### src/rtl/cpu_ctrl_pkg.sv
// Shared types and constants for the ARM-subset sequencing controller.
// Holds the FSM state type, condition codes, ALU opcodes and decode helpers.
package cpu_ctrl_pkg;

   typedef enum logic [1:0] {
      StFetch = 2'd0,
      StExec  = 2'd1,
      StWb    = 2'd2
   } state_e;

   localparam logic [3:0] CondEq = 4'h0;
   localparam logic [3:0] CondNe = 4'h1;
   localparam logic [3:0] CondCs = 4'h2;
   localparam logic [3:0] CondCc = 4'h3;
   localparam logic [3:0] CondMi = 4'h4;
   localparam logic [3:0] CondPl = 4'h5;
   localparam logic [3:0] CondVs = 4'h6;
   localparam logic [3:0] CondVc = 4'h7;
   localparam logic [3:0] CondHi = 4'h8;
   localparam logic [3:0] CondLs = 4'h9;
   localparam logic [3:0] CondGe = 4'hA;
   localparam logic [3:0] CondLt = 4'hB;
   localparam logic [3:0] CondGt = 4'hC;
   localparam logic [3:0] CondLe = 4'hD;
   localparam logic [3:0] CondAl = 4'hE;
   localparam logic [3:0] CondNv = 4'hF;

   localparam logic [3:0] OpAnd = 4'h0;
   localparam logic [3:0] OpEor = 4'h1;
   localparam logic [3:0] OpSub = 4'h2;
   localparam logic [3:0] OpRsb = 4'h3;
   localparam logic [3:0] OpAdd = 4'h4;
   localparam logic [3:0] OpAdc = 4'h5;
   localparam logic [3:0] OpSbc = 4'h6;
   localparam logic [3:0] OpRsc = 4'h7;
   localparam logic [3:0] OpTst = 4'h8;
   localparam logic [3:0] OpTeq = 4'h9;
   localparam logic [3:0] OpCmp = 4'hA;
   localparam logic [3:0] OpCmn = 4'hB;
   localparam logic [3:0] OpOrr = 4'hC;
   localparam logic [3:0] OpMov = 4'hD;
   localparam logic [3:0] OpBic = 4'hE;
   localparam logic [3:0] OpMvn = 4'hF;

   // Compare ops only update flags; they never write Rd.
   function automatic logic is_compare(input logic [3:0] op);
      return (op == OpTst) || (op == OpTeq) || (op == OpCmp) || (op == OpCmn);
   endfunction

endpackage

### src/rtl/cpu_ctrl_if.sv
// Controller <-> datapath bundle: instruction/flags in, datapath controls out.
// master = controller side, slave = datapath side.
interface cpu_ctrl_if #(
   parameter int unsigned REG_AW = 4
);
   logic [31:0]       instr;
   logic [3:0]        flags;
   logic              waiting;
   logic [REG_AW-1:0] rf_ra;
   logic [REG_AW-1:0] rf_rb;
   logic [REG_AW-1:0] rf_wa;
   logic              rf_we;
   logic [3:0]        alu_op;
   logic              sel_imm;
   logic [11:0]       operand2;
   logic              ld_c;
   logic              ld_status;
   logic              illegal;
   logic [31:0]       retired;

   modport master (
      input  instr, flags,
      output waiting, rf_ra, rf_rb, rf_wa, rf_we, alu_op, sel_imm, operand2,
             ld_c, ld_status, illegal, retired
   );

   modport slave (
      output instr, flags,
      input  waiting, rf_ra, rf_rb, rf_wa, rf_we, alu_op, sel_imm, operand2,
             ld_c, ld_status, illegal, retired
   );
endinterface

### src/rtl/cond_check.sv
// ARM condition-field evaluation against NZCV ({N,Z,C,V}, bit 3 = N).
// Purely combinational; code 1111 is treated as never.
module cond_check
   import cpu_ctrl_pkg::*;
(
   input  logic [3:0] cond,
   input  logic [3:0] flags,
   output logic       pass
);
   logic n, z, c, v;

   assign n = flags[3];
   assign z = flags[2];
   assign c = flags[1];
   assign v = flags[0];

   always_comb begin
      pass = 1'b0;
      unique case (cond)
         CondEq: pass = z;
         CondNe: pass = !z;
         CondCs: pass = c;
         CondCc: pass = !c;
         CondMi: pass = n;
         CondPl: pass = !n;
         CondVs: pass = v;
         CondVc: pass = !v;
         CondHi: pass = c && !z;
         CondLs: pass = !c || z;
         CondGe: pass = (n == v);
         CondLt: pass = (n != v);
         CondGt: pass = !z && (n == v);
         CondLe: pass = z || (n != v);
         CondAl: pass = 1'b1;
         CondNv: pass = 1'b0;
         default: pass = 1'b0;
      endcase
   end
endmodule

### src/rtl/cpu_controller.sv
// Three-cycle FETCH/EXEC/WB sequencer for data-processing instructions.
// Decodes ir, gates side effects on condition/legality, counts retired ops.
module cpu_controller
   import cpu_ctrl_pkg::*;
#(
   parameter int unsigned REG_AW = 4
) (
   input logic        clk,
   input logic        rst_n,
   cpu_ctrl_if.master bus
);
   state_e      state_q, state_d;
   logic [31:0] ir_q;
   logic        pass_q, legal_q, writing_q;
   logic [31:0] retired_q;

   logic pass, legal, writing, sets_flags;

   cond_check u_cond_check (
      .cond  (ir_q[31:28]),
      .flags (bus.flags),
      .pass  (pass)
   );

   assign writing    = !is_compare(ir_q[24:21]);
   assign sets_flags = ir_q[20] || is_compare(ir_q[24:21]);
   // Writing R15 would redirect the PC, which this datapath cannot do.
   assign legal      = (ir_q[27:26] == 2'b00) && !(writing && (ir_q[15:12] == 4'hF));

   assign bus.rf_ra    = REG_AW'(ir_q[19:16]);
   assign bus.rf_rb    = REG_AW'(ir_q[3:0]);
   assign bus.rf_wa    = REG_AW'(ir_q[15:12]);
   assign bus.alu_op   = ir_q[24:21];
   assign bus.sel_imm  = ir_q[25];
   assign bus.operand2 = ir_q[11:0];
   assign bus.retired  = retired_q;

   always_ff @(posedge clk or negedge rst_n) begin
      if (!rst_n) begin
         state_q   <= StFetch;
         ir_q      <= '0;
         pass_q    <= 1'b0;
         legal_q   <= 1'b1;
         writing_q <= 1'b0;
         retired_q <= '0;
      end else begin
         state_q <= state_d;
         if (state_q == StFetch) begin
            ir_q <= bus.instr;
         end
         if (state_q == StExec) begin
            pass_q    <= pass;
            legal_q   <= legal;
            writing_q <= writing;
         end
         if ((state_q == StWb) && pass_q && legal_q) begin
            retired_q <= retired_q + 32'd1;
         end
      end
   end

   always_comb begin
      state_d       = StFetch;
      bus.waiting   = 1'b0;
      bus.ld_c      = 1'b0;
      bus.ld_status = 1'b0;
      bus.rf_we     = 1'b0;
      bus.illegal   = 1'b0;
      unique case (state_q)
         StFetch: begin
            state_d     = StExec;
            bus.waiting = 1'b1;
         end
         StExec: begin
            state_d       = StWb;
            bus.ld_c      = pass && legal;
            bus.ld_status = pass && legal && sets_flags;
         end
         StWb: begin
            state_d     = StFetch;
            bus.rf_we   = pass_q && legal_q && writing_q;
            bus.illegal = !legal_q;
         end
         default: state_d = StFetch;
      endcase
   end
endmodule

### src/flat_wrapper.sv
// flat-port wrapper written by rule: the top's interface ports become plain ports
module cpu_controller_flat import cpu_ctrl_pkg::*;
#(
   parameter int unsigned REG_AW = 4
)
  (clk, rst_n, bus_instr, bus_flags, bus_waiting, bus_rf_ra, bus_rf_rb, bus_rf_wa, bus_rf_we, bus_alu_op, bus_sel_imm, bus_operand2, bus_ld_c, bus_ld_status, bus_illegal, bus_retired);
  cpu_ctrl_if #(.REG_AW(REG_AW)) bus_i ();
  input logic clk;
  input logic rst_n;
  input wire logic [$bits(bus_i.instr)-1:0] bus_instr;
  input wire logic [$bits(bus_i.flags)-1:0] bus_flags;
  output wire logic [$bits(bus_i.waiting)-1:0] bus_waiting;
  output wire logic [$bits(bus_i.rf_ra)-1:0] bus_rf_ra;
  output wire logic [$bits(bus_i.rf_rb)-1:0] bus_rf_rb;
  output wire logic [$bits(bus_i.rf_wa)-1:0] bus_rf_wa;
  output wire logic [$bits(bus_i.rf_we)-1:0] bus_rf_we;
  output wire logic [$bits(bus_i.alu_op)-1:0] bus_alu_op;
  output wire logic [$bits(bus_i.sel_imm)-1:0] bus_sel_imm;
  output wire logic [$bits(bus_i.operand2)-1:0] bus_operand2;
  output wire logic [$bits(bus_i.ld_c)-1:0] bus_ld_c;
  output wire logic [$bits(bus_i.ld_status)-1:0] bus_ld_status;
  output wire logic [$bits(bus_i.illegal)-1:0] bus_illegal;
  output wire logic [$bits(bus_i.retired)-1:0] bus_retired;
  assign bus_i.instr = bus_instr;
  assign bus_i.flags = bus_flags;
  assign bus_waiting = bus_i.waiting;
  assign bus_rf_ra = bus_i.rf_ra;
  assign bus_rf_rb = bus_i.rf_rb;
  assign bus_rf_wa = bus_i.rf_wa;
  assign bus_rf_we = bus_i.rf_we;
  assign bus_alu_op = bus_i.alu_op;
  assign bus_sel_imm = bus_i.sel_imm;
  assign bus_operand2 = bus_i.operand2;
  assign bus_ld_c = bus_i.ld_c;
  assign bus_ld_status = bus_i.ld_status;
  assign bus_illegal = bus_i.illegal;
  assign bus_retired = bus_i.retired;
  cpu_controller #(.REG_AW(REG_AW)) u_core (.clk(clk), .rst_n(rst_n), .bus(bus_i));
endmodule
### config.mk
export PLATFORM = ihp-sg13g2
export DESIGN_NAME = cpu_controller_flat
export DESIGN_NICKNAME = d
export VERILOG_FILES = /design/src/rtl/cpu_ctrl_pkg.sv /design/src/rtl/cpu_ctrl_if.sv /design/src/rtl/cond_check.sv /design/src/rtl/cpu_controller.sv /design/src/flat_wrapper.sv
export SDC_FILE = /design/constraint.sdc
export NUM_CORES = 1
export LEC_CHECK = 0
export BUFFER_PORTS_ARGS = -buffer_cell sg13g2_buf_2
export CORE_AREA = 17 17 123 126
export DETAILED_ROUTE_END_ITERATION = 8
export DIE_AREA = 0 0 140 143
export MAX_ROUTING_LAYER = Metal4
export PLACE_DENSITY = 0.8
export SYNTH_ARGS = -nofsm -noshare
export SYNTH_HDL_FRONTEND = slang
export SYNTH_HIERARCHICAL = 1
export SYNTH_SLANG_ARGS = --single-unit
### constraint.sdc
create_clock -name clk -period 1.8 [get_ports clk]
set_clock_uncertainty 0.15 [all_clocks]
set_input_delay 0.27 -clock clk [delete_from_list [all_inputs] [get_ports clk]]
set_output_delay 0.27 -clock clk [all_outputs]
set_load 0.02 [all_outputs]
* Word-level counts from Yosys, hierarchy flattened
Cells that the tools add are included.
Cells by class: add/sub/neg operators 1, equality and inequality tests 24, mux-type cells 7, reductions and logical operators 26
Operators by type and width (number):
- $eq 4x4->1 const B | 13
- $add 32x1->32 const B | 1
- $eq 4x3->1 const B | 4
- $pmux 1 s16 | 1
- $logic_and 1x1->1 | 10
- $eq 4x2->1 const B | 2
- $logic_not 1->1 | 7
- $logic_or 1x1->1 | 6
- $mux 1 | 5
- $eq 4x1->1 const B | 1
- $logic_not 2->1 | 2
- $logic_not 4->1 | 1
- $pmux 2 s2 | 1
- $eq 2x1->1 const B | 1
- $eq 2x2->1 const B | 1
- $eq 1x1->1 | 1
- $ne 1x1->1 | 1
Storage, ports and cells: bits in registers 69, output and inout bits 66, word-level logic and storage cells 64

* Longest topological paths before layout
Gate-level depths: netlist (run 1).
word-level depth 11, depth in mapped cells 10, mapped depth without buffers 9

* Cells and area by module
Netlist (run 1), hierarchy kept.
By module, submodules not included:
- cpu_controller | instances 1, cells an instance 240, area an instance 5341.6 um^2
- cond_check | instances 1, cells an instance 25, area an instance 301.2 um^2

* Least setup slack after synthesis (run 1)
OpenSTA, ideal clock, no wires.
kind input-to-output, start input port bus_flags[3], end output port bus_ld_status, data arrival time 1.182 ns, data required time 1.380 ns, setup slack 0.198 ns, stages on the path 9, cell sequence xor2_1 mux2_2 o21ai_1 o21ai_1 o21ai_1 nand2_1 nor2_1 o21ai_1 inv_1
Between the ends: word-level cells in the longest chain between the ends 6, elaborated cells on any way between the ends 9
Ends and longest elaborated chain:
- start, declared | RTL line flat_wrapper.sv:11 | input wire logic [$bits(bus_i.flags)-1:0] bus_flags;
- $ne 1x1->1 or $eq 1x1->1 (tied branches)
- $logic_or 1x1->1 or $logic_and 1x1->1 (tied branches) | RTL line cond_check.sv:33, cond_check.sv:32
- $pmux 1 s16 * | RTL line cond_check.sv:19 | unique case (cond)
- named net u_core.pass | RTL line cpu_controller.sv:17 | logic pass, legal, writing, sets_flags;
- $logic_and 1x1->1 * (2 in a row) | RTL line cpu_controller.sv:77 | bus.ld_status = pass && legal && sets_flags;
- $mux 1 * | RTL line cpu_controller.sv:69 | unique case (state_q)
- end, declared | RTL line flat_wrapper.sv:21 | output wire logic [$bits(bus_i.ld_status)-1:0] bus_ld_status;
The timed path passes the listed nets; every way through them passes the cells marked *.

* Worst setup path in the final report (run 1)
start register u_core.ir_q[28], end output port bus_ld_status
Between the ends: word-level cells in the longest chain between the ends 5, elaborated cells on any way between the ends 20
Ends and longest elaborated chain:
- start, declared | RTL line cpu_controller.sv:13 | logic [31:0] ir_q;
- start signal, assigned | RTL line cpu_controller.sv:49 | ir_q <= bus.instr;
- $eq 4x4->1, or another cell as far along | RTL line cond_check.sv:19
- $pmux 1 s16 * | RTL line cond_check.sv:19
- named net u_core.pass | RTL line cpu_controller.sv:17
- $logic_and 1x1->1 * (2 in a row) | RTL line cpu_controller.sv:77
- $mux 1 * | RTL line cpu_controller.sv:69
Marks and branches as above.

==> reports/results.txt, run 1 <==
max-fanout violation count: 1
Lkg Pwr: 288.3 nW
vias in the first global route: 2427
Initial DRC Count: 132
largest net degree at the start of global routing: 17
Vias: 2291
well-tap cell count: 0
most frequent cells in the layout: buf_2, dfrbpq_1, mux2_1
fin. max-slew vios: 0
worst flop-to-flop path startpoint: u_core/bus.retired[3]
post-route insts no fill: 426
Inst Count DP: 358
Worst R2R Setup Slack: 300 ps
sequential standard cell area: 0.003386 mm2
row count: 28
dpl ws: 101.4 ps
syn_nets: 303
final setup violation count: 2
Starting Density: 0.5049
drt pass-1 iters: 4
slew margin rel.: 0.8578
Power Total: 3.519 mW
area growth from synthesis to final layout: 33.47%
routed length per instance: 25.20 um
Worst setup EP type: output port
Die W: 140 um
Clock Tree Root: buf_4
Final Hold Viols: 0
vias per cell: 5.378
Worst Hold Slack: 40.53 ps
Mean Syn Cell Area: 21.29 um2
Peak Freq: 545.4 MHz
number of synthesized register bits: 69
critical path fanouts, max: 7
post-synthesis sequential area ratio: 0.5990
fillcell total: 514
Setup TNS: -45.67 ps
fin crit period: 1834 ps
Top FF cell, synth: dfrbpq_1
total gr overflow: 0
crit path launch type: flip-flop
core area: 0.01118 mm2
post-synthesis cell count: 265
Worst Tran Pin Value: 356.5 ps
RSZ-0062 raised after global routing: true
Max Cap Violations: 0
Crit Path Category: flip-flop to output port
Final Worst Setup Slack: -33.60 ps
reg2reg end: u_core/bus.retired[10]
CTS tree: built
clock latency on the worst-skew pair: 330 ps
commonest non-fill, non-tap cell in the layout: buf_2
htree depth: 4
I/O Pins: 104
post-detail-place hpwl: 7.827 mm
synthesized area: 0.005643 mm2
total CTS buffers: 17
hold crit path type: primary input to async pin
initial antenna violation count: 0
CTS Sinks: 69
DRT antenna net count: 0
R2R depth: 5
Critical Path AT: 1410 ps
Die Y: 143 um
Longest Clk Path Bufs: 2
die area: 0.02002 mm2
Routed WL: 10.74 mm
Yosys Warn Count: 5
Critical Path RT: 1380 ps
ratio of cells with drive above 1 in the final layout: 0.3146
global-route wire length before repair: 16.47 mm
failing checks: fanout limit, setup timing
power density over the cells: 467.3 mW/mm2
# DRC: 0
post-synth cell types: 26
Worst VDD drop: 7203 uV
final worst-path cycle share: 1.019
multi-input logic area: 0.001950 mm2
Port Buf Inserts: 103
outcome: finished, violations left
GRT Total Usage: 0.1057
clock slew seen by the registers of the worst setup and hold paths: 30 ps
antenna cells: 0
GP Congestion: 0.6821
Layout Nets: 455
state kept, by name, indices dropped and copies added (netlist names):
signal,count
u_core/state_q,2
u_core/legal_q,1
u_core/pass_q,1
u_core/writing_q,1
u_core/bus.retired,32
u_core/ir_q,32
layout make-up:
class / count / share of cell area
sequential: 69 / 0.4495
multi-input combinational: 155 / 0.2590
timing repair buffer: 165 / 0.2250
clock buffer: 17 / 0.05204
clock inverter: 11 / 0.007950
inverter: 9 / 0.006504
how the worst max path moves through the flow:
stage / startpoint / end / slack, ps / cells past startpoint
2_1_floorplan: bus_flags[3] / bus_ld_status / 200 / 9
3_3_place_gp: bus_flags[0] / bus_ld_status / 120 / 11
3_5_place_dp: bus_flags[0] / bus_ld_status / 100 / 11
4_1_cts: u_core/ir_q[28] / bus_ld_status / -30 / 10
5_1_grt: u_core/ir_q[28] / bus_ld_status / -150 / 10
6_report: u_core/ir_q[28] / bus_ld_status / -30 / 10
what timing repair did:
action | in CTS | in global routing
pin swaps | 3 | 2
setup buffers | 1 | 7
gates resized for setup | 4 | 2
hold buffers | 32 | 0
setup endpoints to repair | 2 | 2
hold endpoints to repair | 32 | 0
per-layer routing:
| metal | wire (um) | global-route usage |
|---|---|---|
| Metal5 | 0 | - |
| Metal2 | 6052 | 0.1963 |
| Metal4 | 97 | 0 |
| Metal3 | 4586 | 0.1169 |
synth_stat cells, types with 2 or more instances:
cell,count,area (um2)
nand3_1,12,108.9
buf_1,31,225.0
nor2b_1,2,18.14
xnor2_1,29,420.9
mux2_1,33,598.8
o21ai_1,8,72.58
nand4_1,9,97.98
and4_1,2,29.03
nor2_1,15,108.9
dfrbpq_1,69,3380
xor2_1,8,116.1
nor3_1,6,54.43
a221oi_1,2,29.03
nand2b_2,2,29.03
inv_1,9,48.99
nand2_1,16,116.1
and2_1,3,27.22
cells by family after synthesis:
| logic type | share of synthesized area |
|---|---|
| AO/OA/AOI/OAI | 0.01961 |
| buffers and inverters | 0.05659 |
| XOR/XNOR | 0.09518 |
| flip-flops | 0.5990 |
| AND/OR/NAND/NOR | 0.1199 |
| multiplexers | 0.1096 |
metrics by stage:
step / util / instance area (um2)
2_1_floorplan: - / 5643
3_3_place_gp: 0.5791 / 6472
3_5_place_dp: 0.5791 / 6472
4_1_cts: 0.6679 / 7464
5_1_grt: 0.6739 / 7532
6_report: 0.6739 / 7532
power breakdown:
| part | switching (mW) | internal [mW] |
|---|---|---|
| clock | 0.411 | 0.687 |
| sequential | 0.0392 | 2.12 |
| combinational | 0.119 | 0.138 |
| total | 0.569 | 2.95 |
worst max-delay path: stages (launching register included):
cell      delay [ps]
dfrbpq_2         210
buf_1             90
xnor2_1          100
a221oi_1         180
o21ai_1          100
o21ai_1           60
nand2_2           80
nor2_2            70
o21ai_1           50
inv_1             40
buf_2            100
(Power assumes the default switching activity.)
==> run 2, diff against run 1 <==
--- a/config.mk
+++ b/config.mk
@@ -6,12 +6,11 @@
 export NUM_CORES = 1
 export LEC_CHECK = 0
 export BUFFER_PORTS_ARGS = -buffer_cell sg13g2_buf_2
-export CORE_AREA = 17 17 123 126
+export CORE_AREA = 17 17 122 125
 export DETAILED_ROUTE_END_ITERATION = 8
-export DIE_AREA = 0 0 140 143
+export DIE_AREA = 0 0 139 142
 export MAX_ROUTING_LAYER = Metal4
-export PLACE_DENSITY = 0.8
+export PLACE_DENSITY = 0.81
 export SYNTH_ARGS = -nofsm -noshare
 export SYNTH_HDL_FRONTEND = slang
-export SYNTH_HIERARCHICAL = 1
 export SYNTH_SLANG_ARGS = --single-unit
==> reports/results.txt, run 2 <==
outcome: finished, violations left
failing checks: fanout limit
Yosys Warn Count: 1
Seq pwr share: 0.616
Mean Syn Cell Area: 21.21 um2
Initial DRC Count: 128
max-fanout violation count: 1
Post-synth top cells: dfrbpq_1, buf_1, mux2_1, xnor2_1, nand2_1
most common cell in the netlist: dfrbpq_1
fin crit period: 1727 ps
Layout Nets: 442
syn_nets: 301
crit path launch type: flip-flop
drt pass-1 iters: 4
ratio of cells with drive above 1 in the final layout: 0.3123
global-route wire length before repair: 16.78 mm
Vias: 2315
Lkg Pwr: 289.9 nW
slew margin rel.: 0.8365
CTS tree: built
Die W: 139 um
most frequent cells in the layout: buf_2, dfrbpq_1, dlygate4sd3_1
dpl ws: 228.0 ps
top cell type's share of synthesized area: 0.6061
post-synthesis sequential area ratio: 0.6061
clock latency on the worst-skew pair: 330 ps
final worst-path cycle share: 0.9597
Worst setup EP type: output port
# DRC: 0
fin. max-slew vios: 0
most frequent CP cell: nor3_1
initial antenna violation count: 0
Routed WL: 10.82 mm
I/O Pins: 104
Comb pwr share: 0.071
vias per cell: 5.605
total CTS buffers: 17
routed length per instance: 26.20 um
crit-path cells: mux2_1, nor3_1, nor3_1, or4_1, a21oi_2, buf_2
CTS Sinks: 69
Crit path buffers/inverters: 1
Power Total: 3.529 mW
Longest Clk Path Bufs: 2
Starting Density: 0.5036
Worst Tran Pin Value: 409.9 ps
htree depth: 4
Critical Path RT: 1380 ps
Setup TNS: 0 ps
antenna cells: 0
hold crit path type: flip-flop to flip-flop
crit-path max cell delay: 230 ps
area growth from synthesis to final layout: 32.82%
Die Y: 142 um
die area: 0.01974 mm2
total gr overflow: 0
largest area contributor in the netlist: dfrbpq_1
Top delay family on crit path: simple AND/OR/NAND/NOR gates
Port Buf Inserts: 103
largest net degree at the start of global routing: 17
post-detail-place hpwl: 7.850 mm
Peak Freq: 578.9 MHz
RSZ-0062 raised after global routing: true
Cell Int Power: 2.949 mW
post-synth cell types: 27
clock slew seen by the registers of the worst setup and hold paths: 30 ps
row count: 28
critical path fanouts, max: 6
Sw Share: 0.1643
post-synthesis cell count: 263
Critical Path AT: 1310 ps
GP Congestion: 0.6502
Final Worst Setup Slack: 72.51 ps
number of synthesized register bits: 69
commonest non-fill, non-tap cell in the layout: buf_2
DRT antenna net count: 0
power density over the cells: 476.3 mW/mm2
final setup violation count: 0
clock power share: 0.314
GRT Total Usage: 0.1092
Crit Path Category: flip-flop to output port
Clock Tree Root: buf_4
vias in the first global route: 2465
core area: 0.01108 mm2
well-tap cell count: 0
Net Sw Power: 0.5798 mW
Top FF cell, synth: dfrbpq_1
Slowest-stage cell, CP: dfrbpq_2
Max Cap Violations: 0
Worst VDD drop: 4236 uV
Final Hold Viols: 0
synthesized area: 0.005577 mm2
top cells by area, synth: dfrbpq_1, mux2_1, xnor2_1
run 2: changes by cell type after synthesis, sizes merged, moves of 3 or more:
cell,previous run,this run
o21ai,8,5
xnor2,29,26
and2,3,6
nor2,16,9
mux2,34,31
inv,9,6
run 2: layout make-up:
type                    count  area [um2]
clock buffers              17       391.9
flip-flops and latches     69        3384
clock inverters            11       59.88
inverters                   6       32.66
multi-input cells         156        1941
fillers                   508        3667
repair buffers            154        1598
run 2: kinds of logic after synthesis:
family	Yosys count	share of synthesized area
mux	31	0.1008
simple gates	83	0.1431
compound gates	9	0.01658
buf+inv	38	0.04750
xor+xnor	33	0.08588
flops	69	0.6061
run 2: metrics by stage:
step / cell area [um2] / std cells / hold WS [ps] / util
6_report: 7408 / 413 / 126.9 / 0.6689
5_1_grt: 7408 / 413 / 124.5 / 0.6689
4_1_cts: 7395 / 413 / 130.2 / 0.6678
3_5_place_dp: 6421 / 353 / 120.3 / 0.5798
3_3_place_gp: 6421 / 353 / 117.1 / 0.5798
2_1_floorplan: 5577 / 263 / 111.6 / -
run 2: final timing paths:
check / depth (start not counted) / startpoint / slack [ps] / to
setup / recovery: 6 / u_core.ir_q[29] / 70 / bus_ld_status
hold / removal: 1 / u_core.bus.retired[31] / 130 / u_core.bus.retired[31]
setup reg to reg: 5 / u_core.bus.retired[7] / 220 / u_core.bus.retired[22]
hold reg to reg: 1 / u_core.bus.retired[31] / 130 / u_core.bus.retired[31]
max in group asynchronous: 3 / rst_n / 1050 / u_core.ir_q[6]
min in group asynchronous: 2 / rst_n / 140 / u_core.bus.retired[4]
run 2: layer usage:
layer	up-vias	routed length, um	track usage
Metal1	1227	-	-
Metal2	1060	6180	0.2089
Metal3	28	4507	0.1162
Metal4	0	131	0
Metal5	-	0	-
run 2: what timing repair did:
item / 4_1_cts / 5_1_grt
resized for setup: 0 / 4
hold buffers: 32 / 0
hold endpoints to repair: 32 / 0
setup buffers: 0 / 0
setup endpoints to repair: 0 / 2
run 2: power by group through the flow:
stage | combinational, mW | clock [mW] | sequential, mW
6_report | 0.249 | 1.11 | 2.17
4_1_cts | 0.248 | 1.13 | 2.17
3_3_place_gp | 0.201 | 0 | 2.19
5_1_grt | 0.269 | 1.20 | 2.18
3_5_place_dp | 0.205 | 0 | 2.19
2_1_floorplan | 0.0878 | 0 | 2.20
